--- src/rtl/dff_share_pkg.sv ---
// Shared types and helpers for the shared-register arbiter.
package dff_share_pkg;

  typedef enum logic [1:0] {IDLE, WRITE, HOLD} share_state_t;

  // Width of the generic one-hot vector; callers keep only the low N_REQ bits.
  localparam int ONEHOT_W = 32;

  function automatic logic [ONEHOT_W-1:0] onehot(input logic [4:0] idx);
    onehot = '0;
    onehot[idx] = 1'b1;
  endfunction

endpackage

--- src/rtl/rr_pick.sv ---
// Combinational round-robin select: first set request after ptr, wrapping.
module rr_pick
  import dff_share_pkg::*;
#(
  parameter int N_REQ = 4,
  parameter int IW    = $clog2(N_REQ)
) (
  input  logic [N_REQ-1:0] req,
  input  logic [IW-1:0]    ptr,
  output logic             valid,
  output logic [IW-1:0]    idx
);

  // Walk farthest-first so the nearest set request after ptr is the last to overwrite idx.
  always_comb begin
    valid = 1'b0;
    idx   = '0;
    for (int k = N_REQ; k >= 1; k--) begin
      if (req[(int'(ptr) + k) % N_REQ]) begin
        valid = 1'b1;
        idx   = IW'((int'(ptr) + k) % N_REQ);
      end
    end
  end

endmodule

--- src/rtl/dff_share_ctrl.sv ---
// Round-robin arbiter that owns one shared WIDTH-bit register (q/qb).
// One write per grant, optional idle gap (HOLD) after each write.
module dff_share_ctrl
  import dff_share_pkg::*;
#(
  parameter int N_REQ       = 4,
  parameter int WIDTH       = 8,
  parameter int HOLD_CYCLES = 1
) (
  input  logic                     clk,
  input  logic                     rst,
  input  logic [N_REQ-1:0]         req,
  input  logic [N_REQ*WIDTH-1:0]   din,
  output logic [N_REQ-1:0]         gnt,
  output logic [N_REQ-1:0]         ack,
  output logic [WIDTH-1:0]         q,
  output logic [WIDTH-1:0]         qb,
  output logic                     busy,
  output logic [$clog2(N_REQ)-1:0] last_id
);

  localparam int IW = $clog2(N_REQ);
  localparam int HW = (HOLD_CYCLES > 1) ? $clog2(HOLD_CYCLES) : 1;
  localparam logic [HW-1:0] HOLD_LOAD = (HOLD_CYCLES > 0) ? HW'(HOLD_CYCLES - 1) : '0;

  share_state_t          state;
  logic [IW-1:0]         ptr;
  logic [IW-1:0]         sel;
  logic [HW-1:0]         hold_cnt;
  logic                  pick_valid;
  logic [IW-1:0]         pick_idx;
  logic [ONEHOT_W-1:0]   pick_oh;
  logic [WIDTH-1:0]      sel_din;
  logic                  onehot_unused;

  rr_pick #(
    .N_REQ (N_REQ),
    .IW    (IW)
  ) u_pick (
    .req   (req),
    .ptr   (ptr),
    .valid (pick_valid),
    .idx   (pick_idx)
  );

  assign pick_oh = onehot(5'(pick_idx));

  // Upper bits of the generic one-hot are never set for this N_REQ.
  assign onehot_unused = ^pick_oh[ONEHOT_W-1:N_REQ];

  // gnt is only high in WRITE; gating with rst means a reset in that cycle issues no ack.
  assign ack  = gnt & {N_REQ{rst}};
  assign busy = (state != IDLE);

  // Select the granted requester's slice of the packed data bus.
  always_comb begin
    sel_din = '0;
    for (int i = 0; i < N_REQ; i++) begin
      if (sel == IW'(i)) sel_din = din[i*WIDTH +: WIDTH];
    end
  end

  // Arbitration FSM, hold counter, RR pointer and the shared register.
  always_ff @(posedge clk) begin
    if (!rst) begin
      state    <= IDLE;
      gnt      <= '0;
      q        <= '0;
      qb       <= '1;
      last_id  <= '0;
      ptr      <= IW'(N_REQ - 1);
      sel      <= '0;
      hold_cnt <= '0;
    end else begin
      case (state)
        IDLE: begin
          if (pick_valid) begin
            state <= WRITE;
            sel   <= pick_idx;
            gnt   <= pick_oh[N_REQ-1:0];
          end
        end
        WRITE: begin
          q       <= sel_din;
          qb      <= ~sel_din;
          last_id <= sel;
          ptr     <= sel;
          gnt     <= '0;
          if (HOLD_CYCLES > 0) begin
            state    <= HOLD;
            hold_cnt <= HOLD_LOAD;
          end else begin
            state <= IDLE;
          end
        end
        HOLD: begin
          if (hold_cnt == '0) state <= IDLE;
          else                hold_cnt <= hold_cnt - 1'b1;
        end
        default: state <= IDLE;
      endcase
    end
  end

endmodule
--- config.mk ---
export PLATFORM = asap7
export DESIGN_NAME = dff_share_ctrl
export DESIGN_NICKNAME = d
export VERILOG_FILES = /design/src/rtl/dff_share_pkg.sv /design/src/rtl/rr_pick.sv /design/src/rtl/dff_share_ctrl.sv
export SDC_FILE = /design/constraint.sdc
export NUM_CORES = 1
export LEC_CHECK = 0
export BUFFER_PORTS_ARGS = -buffer_cell BUFx3_ASAP7_75t_R
export CORE_MARGIN = 1
export CORE_UTILIZATION = 40
export CORNER = BC
export CTS_CLUSTER_DIAMETER = 10
export DETAILED_ROUTE_END_ITERATION = 7
export GPL_TIMING_DRIVEN = 0
export PLACE_DENSITY = 0.73
export SLEW_MARGIN = 30
export SYNTH_ARGS = -nofsm -noshare
export SYNTH_HDL_FRONTEND = slang
export SYNTH_HIERARCHICAL = 1
export SYNTH_MINIMUM_KEEP_SIZE = 0
export SYNTH_SLANG_ARGS = --single-unit
--- constraint.sdc ---
# times in ps, capacitances in fF
create_clock -name clk -period 180 [get_ports clk]
set_input_delay 36 -clock clk [delete_from_list [all_inputs] [get_ports clk]]
set_output_delay 36 -clock clk [all_outputs]
set_load 2 [all_outputs]
* Word level (Yosys, flattened, before mapping) *
Cells that the tools add are included.

operators by class
  add/subtract/negate cells = 5
  multipliers = 0
  div/mod/pow operators = 0
  $lt $le $gt $ge = 6
  equality and inequality tests = 7
  shift operators = 0
  multiplexer cells = 33
  bitwise gates (word level) = 6
  reductions and logical operators = 13

operators with widths
  kind                                                                number
  two-way mux 8 bit                                                   4
  less-than comparator 3 x 4 -> 1 bit (second input constant)         4
  two-way mux 1 bit                                                   14
  two-way mux 2 bit                                                   6
  binary-select mux 1 bit (select 2 bit)                              4
  inverter 8 bit                                                      1
  case mux 4 bit (2 select lines)                                     1
  OR reduction 2 bit                                                  4
  == test 2 bit (second input constant)                               3
  less-than comparator 2 x 6 -> 1 bit (second input constant)         1
  case mux 2 bit (3 select lines)                                     1
  AND reduction 2 bit                                                 3
  nonzero test 2 bit                                                  3
  adder 2 x 1 -> 2 bit (second input constant)                        2
  adder 2 bit (second input constant)                                 2
  bitwise AND 1 bit (first input constant)                            4
  bitwise AND 4 bit                                                   1
  == test 2 x 1 -> 1 bit (second input constant)                      2
  zero test 2 bit                                                     2
  two-way mux 4 bit                                                   1
  != test 2 bit (second input constant)                               2
  demux 1 bit (select 2 bit)                                          1
  greater-or-equal comparator 2 x 1 -> 1 bit (second input constant)  1
  case mux 1 bit (2 select lines)                                     1
  other kinds (2)                                                     2

storage, ports and cells
  flip-flop bits (word level) = 29
  bits in latches = 0
  memory bits (writable) = 0
  ROM bits = 0
  bits of input ports = 38
  output and inout port bits = 27
  logic and storage cells = 78
  memories kept = 0

* Depth between registers and ports, before layout *
Gate-level depths: netlist of run 1.

  depth in word-level cells = 16
  gate-level depth with buffers = 7
  gate-level depth less buffers = 7

* Cells and area by module *
The synthesis of run 1 kept the hierarchy.

modules (own cells, without submodules)
  module          instances  cells an instance  area each (µm²)  seq. area each (µm²)
  dff_share_ctrl  1          169                20.747           8.165
  rr_pick         1          16                 1.298            0.000

* Worst setup path before layout of run 1 *
OpenSTA, ideal clock, no wires.

  path type = register to register
  from = register ptr[1]
  to = register gnt[0]
  setup time = 15.4 ps
  arrival time = 145.5 ps
  data required time = 164.6 ps
  path slack = 19.1 ps
  stages on the path, launching flop included = 8
  buffers on the path = 0
  period minus slack after synthesis = 160.9 ps
  cells stage by stage = DFFHQNx1 INVx1 AND2x2 AO21x1 AO32x1 AO21x1 INVx1 AO32x1

between the ends
  cells in the longest elaborated chain, start to end = 14
  elaborated cells between the ends (all ways) = 33
  classes of those cells = add/sub (4); order compare (2); eq/ne (1); mux (24); reduce/logical (2)

RTL lines
  what                                                                                                                     line                  source
  from (decl)                                                                                                              dff_share_ctrl.sv:27  logic [IW-1:0] ptr;
  from (signal assigned)                                                                                                   dff_share_ctrl.sv:71  ptr <= IW'(N_REQ - 1);
  from (signal assigned)                                                                                                   dff_share_ctrl.sv:87  ptr <= sel;
  adder 2 x 1 -> 2 bit                                                                                                     rr_pick.sv:19         if (req[(int'(ptr) + k) % N_REQ]) begin
  binary-select mux 1 bit (select 2 bit)                                                                                   rr_pick.sv:19
  two-way mux 1 bit (not written as such) (2 in series)                                                                    rr_pick.sv:19
  two-way mux 2 bit (3 in series)                                                                                          rr_pick.sv:19
  two-way mux 2 bit *                                                                                                      rr_pick.sv:19
  via pick_idx[0]                                                                                                          dff_share_ctrl.sv:31  logic [IW-1:0] pick_idx;
  less-than comparator 2 x 6 -> 1 bit (not written as such) or greater-or-equal comparator 2 x 1 -> 1 bit (tied branches)  dff_share_pkg.sv:11   onehot[idx] = 1'b1;
  logical AND 1 bit (not written as such)                                                                                  dff_share_pkg.sv:11
  two-way mux 1 bit (not written as such)                                                                                  dff_share_pkg.sv:11
  demux 1 bit (select 2 bit) *                                                                                             dff_share_pkg.sv:11
  two-way mux 4 bit *                                                                                                      dff_share_ctrl.sv:77  if (pick_valid) begin
  case mux 4 bit (2 select lines) *                                                                                        dff_share_ctrl.sv:75  case (state)
  to (signal assigned)                                                                                                     dff_share_ctrl.sv:80  gnt <= pick_oh[N_REQ-1:0];
  to (decl)                                                                                                                dff_share_ctrl.sv:14  output logic [N_REQ-1:0] gnt,

The timed path passes the listed nets; every way through them passes the cells marked *. The select of a mux whose other input is x is not followed.
A chain may end at the register's enable or synchronous reset.

* Worst setup path after layout of run 1 *
  from = register ptr[1]
  to = register gnt[2]

The elaborated chain is that of the path after synthesis.

==> results by group, run 1 <==
Critical path
  • Worst reg2reg path depth: 7
  • Worst Setup SP: ptr[1]$_SDFFE_PN1P_
  • Worst Setup End Kind: flop
  • Crit path DAT: 201 ps
  • Startpoint types: flop
  • Setup crit end: gnt[2]$_SDFFE_PN0P_
  • R2r setup slk: 11 ps
  • Worst path slowest cell: DFFHQNx1
  • CP Class: flop to flop
  • Worst r2r dst: gnt[2]$_SDFFE_PN0P_
  • Worst r2r src: ptr[1]$_SDFFE_PN1P_
  • Worst EP required: 213 ps
  • Cell Chain, Critical Path: INVx1, AND2x2, AO21x1, AO32x1, AO21x1, INVx1, AO32x1
  • CP max stage delay: 41 ps
  • CP Max Fanout: 6

STA
  • Final Hold Viols: 0
  • Fin. max-slew vios: 0
  • Setup-failing EPs final: 0
  • Worst slew pin tran: 36.35 ps
  • Hold Slack: 15.42 ps
  • Fin crit period: 168.7 ps
  • Slew HR: 88.64%
  • Fin crit share: 93.72%
  • Worst Skew: 4.179 ps
  • Setup TNS: 0 ps
  • RSZ-0062 raised after global routing: no
  • Achievable Freq: 5928 MHz

Die
  • Full die area: 88.79 µm²
  • I/O pin count: 65
  • Initial Util: 41.18%
  • FP Rows: 27
  • Die Wd: 9.423 µm
  • Die span in y: 9.423 µm
  • Core ar.: 53.54 µm²

Layout
  • Commonest cells after routing, fill and taps aside: BUFx3, INVx1, DFFHQNx1
  • Area grow syn2layout: 33.66%
  • Finished Layout Cells: 306
  • FILL cells: 334
  • Fin util: 55.04%
  • Multi-input gate area in the final layout: 10.88 µm²
  • Most common cell after layout, fill and taps aside: BUFx3
  • Register Area: 8.165 µm²
  • Fraction of layout cells with a size suffix above 1: 48.81%
  • Total Nets Final: 291
  • N_diodes: 0

Power and ir drop
  • PD cells: 22460 nW/µm²
  • Post-layout power: 661.9 µW
  • Peak supply drop: 4.666 mV
  • Leak Pwr: 0.01948 µW

Global routing
  • GR Layer Usage M4: 1.956%
  • Global-route wire length before repair: 756 µm
  • Overflow after GRT: 0
  • Vias in the first global route: 1778
  • GRT M2 Usage: 14.65%
  • GRT Total Usage: 6.676%
  • M3 GRT Util: 12.48%
  • Largest net degree at the start of global routing: 16
  • Top Usage Layer GRT: M2

Route
  • DR WL/cell: 1.536 µm
  • M3 WL: 208 µm
  • DRT Pass-1 Iters: 3
  • Residual DRC: 0
  • M4 wire length: 38 µm
  • 1st-iter DRT viols: 29
  • M2 WL: 189 µm
  • Total Wirelength: 470 µm
  • Remaining antenna violation count after routing: 0
  • DR vias: 1834
  • Post-DR vias/cell: 5.993

Placed design
  • Placer Congestion: 0.4974
  • I/O Buffers: 63
  • Placed instance count: 302
  • Hpwl dp: 377.2 µm

Clocking
  • Hold Buf Count CTS: 0
  • Clk buf depth: 2
  • Clk pin slew, worst setup/hold paths: 36 ps
  • CTS tree: built
  • CTS resizes: 0
  • TritonCTS Sinks: 28
  • Worst skew pair latency: 38 ps
  • CTS Buf Count: 3
  • Post-CTS Setup Bufs: 0
  • Clock root buffer: BUFx2
  • H-Tree Depth: 1

Status
  • Status: complete, no violations

Synth
  • Syn Nets: 223
  • Cell Area, Synth: 22.05 µm²
  • Syn. warnings: 33
  • Distinct cell type count after synthesis: 26
  • Sequential cell area fraction in the yosys report: 37.04%
  • Flops & latches, synth: 28
  • Syn Inst Count: 185
  • Syn Area/Cell: 0.1192 µm²

Min path
  • Hold Crit Class: input pin to flop

Job
  • Maximum Capacitance Violations: 0
-- logic make-up (layout without fill, tap and decap cells) --
logic type | after synthesis | after routing | share of synthesized area, %
flops | 28 | 28 | 37.04
compound gates | 63 | 63 | 29.96
simple gates | 45 | 45 | 19.38
buf+inv | 49 | 116 | 13.62
-- stage by stage --
stage	worst slack, ps	instance area [µm²]
2_1_floorplan	19.15	22.05
3_3_place_gp	11.29	29.13
5_1_grt	4.903	29.47
3_5_place_dp	10.76	29.13
4_1_cts	12.32	29.47
6_report	11.30	29.47
-- where the power goes --
group / total, µW / internal, µW / switching (µW)
sequential: 289 / 276 / 12.9
clock: 107 / 36.3 / 70.8
combinational: 266 / 144 / 122
total: 662 / 456 / 205
-- worst min path at each step --
stage | slack (ps) | start | depth (start not counted) | endpoint
2_1_floorplan | 34 | qb[0]$_SDFFE_PN1P_ | 1 | qb[0]$_SDFFE_PN1P_
3_5_place_dp | 35 | qb[6]$_SDFFE_PN1P_ | 1 | qb[6]$_SDFFE_PN1P_
4_1_cts | 15 | din[10] | 3 | qb[2]$_SDFFE_PN1P_
3_3_place_gp | 35 | qb[1]$_SDFFE_PN1P_ | 1 | qb[1]$_SDFFE_PN1P_
5_1_grt | 14 | din[10] | 3 | qb[2]$_SDFFE_PN1P_
6_report | 15 | din[10] | 3 | qb[2]$_SDFFE_PN1P_
-- synth_stat cells --
master | instances | area share, %
OA21x2 | 15 | 6.9
BUFx2 | 3 | 0.99
NAND2x1 | 6 | 2.4
AND4x1 | 4 | 1.9
OAI21x1 | 8 | 4.2
BUFx4f | 3 | 1.6
OR3x1 | 7 | 2.8
DFFHQNx1 | 28 | 37
AO21x1 | 22 | 8.7
OA211x2 | 8 | 4.2
INVx2 | 2 | 0.53
AND2x4 | 1 | 0.66
NOR2x2 | 1 | 0.66
OR4x1 | 1 | 0.46
AO32x1 | 5 | 2.6
BUFx6f | 2 | 1.3
INVx3 | 2 | 0.66
OR2x6 | 1 | 0.79
BUFx3 | 1 | 0.40
AND2x2 | 15 | 6.0
INVx1 | 35 | 6.9
BUFx12f | 1 | 1.2
AO221x1 | 4 | 2.6
AND3x1 | 8 | 3.2
NAND2x2 | 1 | 0.66
AOI21x1 | 1 | 0.53
-- layer usage --
metal / vias to the layer above / part of all wire, %
M1: 753 / -
M6: 0 / 0
M7: - / 0
M3: 102 / 44
M4: 38 / 8.1
M5: 0 / 7.2
M2: 941 / 40
-- area by class of cell --
type	instances	share of cell area (%)
multi-input cells	108	36.91
plain buffers	10	4.107
flip-flops and latches	28	27.71
repair buffers	63	18.70
inverters	39	6.086
clock buffers	4	1.138
well taps	54	5.344
-- flip-flops by register name (all words and copies together), names as in the netlist --
register / flops
q: 8
sel: 2
qb: 8
last_id: 2
gnt: 4
ptr: 2
state: 2
-- worst max-delay path: cells and delay by family (launching register included) --
kind                   cells  cell delay [ps]
flip-flops                 1               41
buffers and inverters      2               26
AO/OA/AOI/OAI              4               76
AND/OR/NAND/NOR            1               19
No activity file was read; power rests on OpenSTA's default activity.
==> run 2, diff against run 1 <==
Settings changed: PLACE_DENSITY 0.73 to 0.71.
==> run 2 against run 1 <==
Non-clock buffer count unchanged. Maximum frequency increased by 1.0%. Highest routed layer unchanged. Worst hold slack improved by 1.7 ps. Critical endpoint unchanged. Combinational power about the same. Critical path type unchanged. Largest cell class unchanged. Largest power group unchanged. Register-to-register slack improved by 2 ps. Sequential share of layout area increased by 0.11 points. Via count decreased by 4.3%. Global-route usage decreased by 0.14 points. Setup slack improved by 1.7 ps. Sequential power about the same.
==> results by group, run 2 (synthesized netlist as in run 1, its figures left out) <==
Status
  • Status: complete, no violations

STA
  • Setup-failing EPs final: 0
  • Final WS setup: 13.01 ps
  • Fin crit period: 167.0 ps
  • Worst slew pin tran: 33.03 ps
  • Slew HR: 89.68%
  • Worst Skew: 2.929 ps
  • Fin crit share: 92.77%
  • Achievable Freq: 5989 MHz
  • Setup TNS: 0 ps
  • RSZ-0062 raised after global routing: no
  • Fin. max-slew vios: 0
  • Final Hold Viols: 0

Power and ir drop
  • Leak Pwr: 0.01940 µW
  • PD cells: 21900 nW/µm²
  • Peak supply drop: 4.863 mV

Critical path
  • Worst path slowest cell: DFFHQNx1
  • CP Max Fanout: 6
  • Crit path DAT: 198 ps
  • Startpoint types: flop
  • Worst EP required: 211 ps
  • Cell Chain, Critical Path: INVx1, AND2x2, AO21x1, AO32x1, AO21x1, INVx1, AO32x1
  • CP max stage delay: 40 ps
  • CP Class: flop to flop
  • Worst Setup End Kind: flop

Placed design
  • Placed instance count: 302
  • Hpwl dp: 379.2 µm
  • Placer Congestion: 0.5057
  • I/O Buffers: 63
  • Place WS: 10.55 ps

Global routing
  • Overflow after GRT: 0
  • Largest net degree at the start of global routing: 15
  • GRT Total Usage: 6.532%
  • Vias in the first global route: 1755
  • Global-route wire length before repair: 744 µm

Die
  • Full die area: 88.79 µm²
  • Die Wd: 9.423 µm
  • Core ar.: 53.54 µm²
  • FP Rows: 27
  • Die span in y: 9.423 µm
  • Initial Util: 41.18%
  • I/O pin count: 65

Layout
  • Multi-input gate area in the final layout: 10.88 µm²
  • Register Area: 8.165 µm²
  • Area grow syn2layout: 33.13%
  • Commonest cells after routing, fill and taps aside: BUFx3, INVx1, DFFHQNx1
  • FILL cells: 319
  • Most common cell after layout, fill and taps aside: BUFx3
  • Total Nets Final: 291
  • Largest regs: q (8), qb (8), gnt (4)
  • Fraction of layout cells with a size suffix above 1: 48.61%
  • N_diodes: 0
  • Finished Layout Cells: 305

Route
  • Post-DR vias/cell: 5.754
  • Total Wirelength: 467 µm
  • M3 WL: 200 µm
  • Remaining antenna violation count after routing: 0
  • 1st-iter DRT viols: 27
  • DR vias: 1755
  • M2 WL: 194 µm
  • DRT Pass-1 Iters: 3
  • DR WL/cell: 1.531 µm
  • Residual DRC: 0
  • M4 wire length: 39 µm

Clocking
  • Clock root buffer: BUFx2
  • Hold Buf Count CTS: 0
  • TritonCTS Sinks: 28
  • CTS tree: built
  • Clk buf depth: 2
  • H-Tree Depth: 1
  • CTS resizes: 0
  • Clk pin slew, worst setup/hold paths: 32 ps
  • CTS Buf Count: 3
  • Worst skew pair latency: 37 ps
  • Post-CTS Setup Bufs: 0

Min path
  • Hold Crit Class: input pin to flop

Job
  • Maximum Capacitance Violations: 0
==> run 2: layer usage <==
metal	global-route usage (%)	part of all wire, %	up-vias
M2	14.56	42	877
M6	0	0	0
M1	-	-	752
M5	3.651	7.1	0
M4	2.096	8.4	37
M3	11.77	43	89
M7	0	0	-
==> run 2: power by group <==
part           total, µW  switching (µW)  leakage [µW]  internal (µW)
combinational        265             122        0.0150            144
clock               88.5            65.5      0.000130           23.0
sequential           289            12.8       0.00425            276
total                643             200        0.0194            443
==> run 2: stage by stage <==
stage          area (µm²)  hold slack (ps)  util [%]  power (µW)
2_1_floorplan       22.05            34.09         -       486.1
3_3_place_gp        29.13            34.91     54.41       563.6
3_5_place_dp        29.13            35.13     54.41       565.4
4_1_cts             29.35            16.04     54.82       647.6
5_1_grt             29.35            14.59     54.82       663.8
6_report            29.35            17.12     54.82       642.9
==> run 2: final timing paths <==
| kind | from | end | slack, ps | cells past startpoint |
|---|---|---|---|---|
| setup reg to reg | ptr[1]$_SDFFE_PN1P_ | gnt[2]$_SDFFE_PN0P_ | 13 | 7 |
| setup / recovery | ptr[1]$_SDFFE_PN1P_ | gnt[2]$_SDFFE_PN0P_ | 13 | 7 |
| hold reg to reg | qb[0]$_SDFFE_PN1P_ | qb[0]$_SDFFE_PN1P_ | 36 | 1 |
| hold / removal | din[10] | qb[2]$_SDFFE_PN1P_ | 17 | 3 |
==> run 2: layout make-up <==
type                            count  share of cell area, %
Clock buffer                        3                 0.7452
Tap cell                           54                  5.365
Inverter                           39                  6.110
Timing Repair Buffer               63                  18.78
Buffer                             10                  4.123
Multi-Input combinational cell    108                  37.06
Sequential cell                    28                  27.82
==> run 2: critical path: cells and delay by family, from the launching register on <==
| family | cells | cell delay (ps) |
|---|---|---|
| AO/OA/AOI/OAI | 4 | 76 |
| flip-flops | 1 | 40 |
| AND/OR/NAND/NOR | 1 | 19 |
| buffers and inverters | 2 | 26 |
==> run 3, diff against run 2 <==
Settings changed: RECOVER_POWER from default to 25.
==> run 3 against run 2 <==
Worst hold slack worse by 0.31 ps. Cell count unchanged. Combinational power down 3%. Clock skew up 0.14 ps. Critical path type unchanged. Highest routed layer unchanged.
==> results by group, run 3 (synthesized netlist as in run 1, its figures left out) <==
Power and ir drop
  • Power share of the combinational group: 40.5%
  • Clock power share: 14.0%
  • Internal power: 435.8 µW
  • Switching share of power: 31.32%
  • Register share of total power: 45.4%
  • PD cells: 21900 nW/µm²
  • Leak Pwr: 0.01878 µW
  • Sw power: 198.7 µW
  • Peak supply drop: 4.865 mV

Clocking
  • Hold Buf Count CTS: 0
  • Worst skew pair latency: 37 ps
  • Clk pin slew, worst setup/hold paths: 32 ps
  • CTS tree: built
  • Clock root buffer: BUFx2
  • Clk buf depth: 2
  • CTS resizes: 0
  • CTS Buf Count: 3
  • Post-CTS Setup Bufs: 0
  • H-Tree Depth: 1
  • TritonCTS Sinks: 28

Layout
  • Total Nets Final: 291
  • Largest regs: q (8), qb (8), gnt (4)
  • FILL cells: 327
  • Area grow syn2layout: 31.42%
  • Most common cell after layout, fill and taps aside: BUFx3
  • Finished Layout Cells: 305
  • Fraction of layout cells with a size suffix above 1: 48.21%
  • N_diodes: 0
  • Commonest cells after routing, fill and taps aside: BUFx3, INVx1, DFFHQNx1

Critical path
  • Worst Setup End Kind: flop
  • Crit path DAT: 199 ps
  • Startpoint types: flop
  • Worst EP required: 209 ps
  • R2r setup slk: 10 ps
  • CP Class: flop to flop
  • CP Max Fanout: 10

Global routing
  • Vias in the first global route: 1755
  • GRT Total Usage: 6.532%
  • Top Usage Layer GRT: M2
  • GRT M2 Usage: 14.56%
  • Overflow after GRT: 0
  • Largest net degree at the start of global routing: 15
  • Global-route wire length before repair: 744 µm
  • GR Layer Usage M4: 2.096%
  • M3 GRT Util: 11.77%

Placed design
  • Placed instance count: 302
  • Hpwl dp: 379.2 µm
  • I/O Buffers: 63
  • Placer Congestion: 0.5057

Route
  • DR vias: 1771
  • Residual DRC: 0
  • DR WL/cell: 1.548 µm
  • Post-DR vias/cell: 5.807
  • DRT Pass-1 Iters: 2
  • 1st-iter DRT viols: 33
  • Total Wirelength: 472 µm
  • Remaining antenna violation count after routing: 0

STA
  • Fin crit period: 170.3 ps
  • RSZ-0062 raised after global routing: no
  • Setup-failing EPs final: 0
  • Setup TNS: 0 ps
  • Final Hold Viols: 0
  • Slew HR: 89.38%
  • Fin. max-slew vios: 0
  • Achievable Freq: 5872 MHz
  • Fin crit share: 94.61%
  • Worst Skew: 3.069 ps
  • Worst slew pin tran: 33.97 ps

Die
  • Initial Util: 41.18%
  • Full die area: 88.79 µm²
  • Core ar.: 53.54 µm²
  • I/O pin count: 65
  • Die Wd: 9.423 µm
  • FP Rows: 27
  • Die span in y: 9.423 µm

Status
  • Status: complete, no violations

Job
  • Maximum Capacitance Violations: 0

Min path
  • Hold Crit Class: input pin to flop
run 3: routing by layer:
metal  share of wire, %  vias to the layer above  routed length, µm
M5                  7.2                        0                 34
M1                    -                      752                  -
M7                    0                        -                  0
M3                   42                       90                200
M2                   42                      892                197
M4                  8.5                       37                 40
M6                    0                        0                  0
run 3: final timing paths:
kind	from	to	depth (start not counted)
worst max-delay path	sel[0]$_SDFFE_PN0P_	q[5]$_SDFFE_PN0P_	5
worst min register to register	qb[0]$_SDFFE_PN1P_	qb[0]$_SDFFE_PN1P_	1
worst max register to register	sel[0]$_SDFFE_PN0P_	q[5]$_SDFFE_PN0P_	5
worst min-delay path	din[12]	qb[4]$_SDFFE_PN1P_	3
run 3: final cells by class:
class | instances | area, µm² | area share, %
Clock buffer | 3 | 0.2187 | 0.7549
Sequential cell | 28 | 8.165 | 28.18
Timing Repair Buffer | 63 | 5.380 | 18.57
Inverter | 39 | 1.793 | 6.190
Tap cell | 54 | 1.575 | 5.435
Multi-Input combinational cell | 108 | 10.82 | 37.34
Buffer | 10 | 1.021 | 3.523
run 3: critical path: stages, from the launching register on:
cell	delay, ps
DFFHQNx1	51
BUFx2	30
INVx2	16
OA211x2	32
OAI21x1	12
OA211x2	21
run 3: per-stage QoR:
stage          hold WS (ps)  worst slack (ps)  total power (µW)  utilization, %  instance area [µm²]
2_1_floorplan         34.09             19.15             486.1               -                22.05
3_3_place_gp          34.91             11.45             563.6           54.41                29.13
3_5_place_dp          35.13             10.55             565.4           54.41                29.13
4_1_cts               16.04             12.77             647.6           54.82                29.35
5_1_grt               14.59             4.154             654.8           54.11                28.97
6_report              16.81             9.697             634.5           54.11                28.97
run 3: power by group through the flow:
stage                     logic, µW  clock network (µW)  registers [µW]
after global routing            268                96.3             290
after CTS                       268                90.7             289
final                           257                88.9             288
after floorplan                 189                   0             297
after global placement          265                   0             298
after detailed placement        267                   0             299
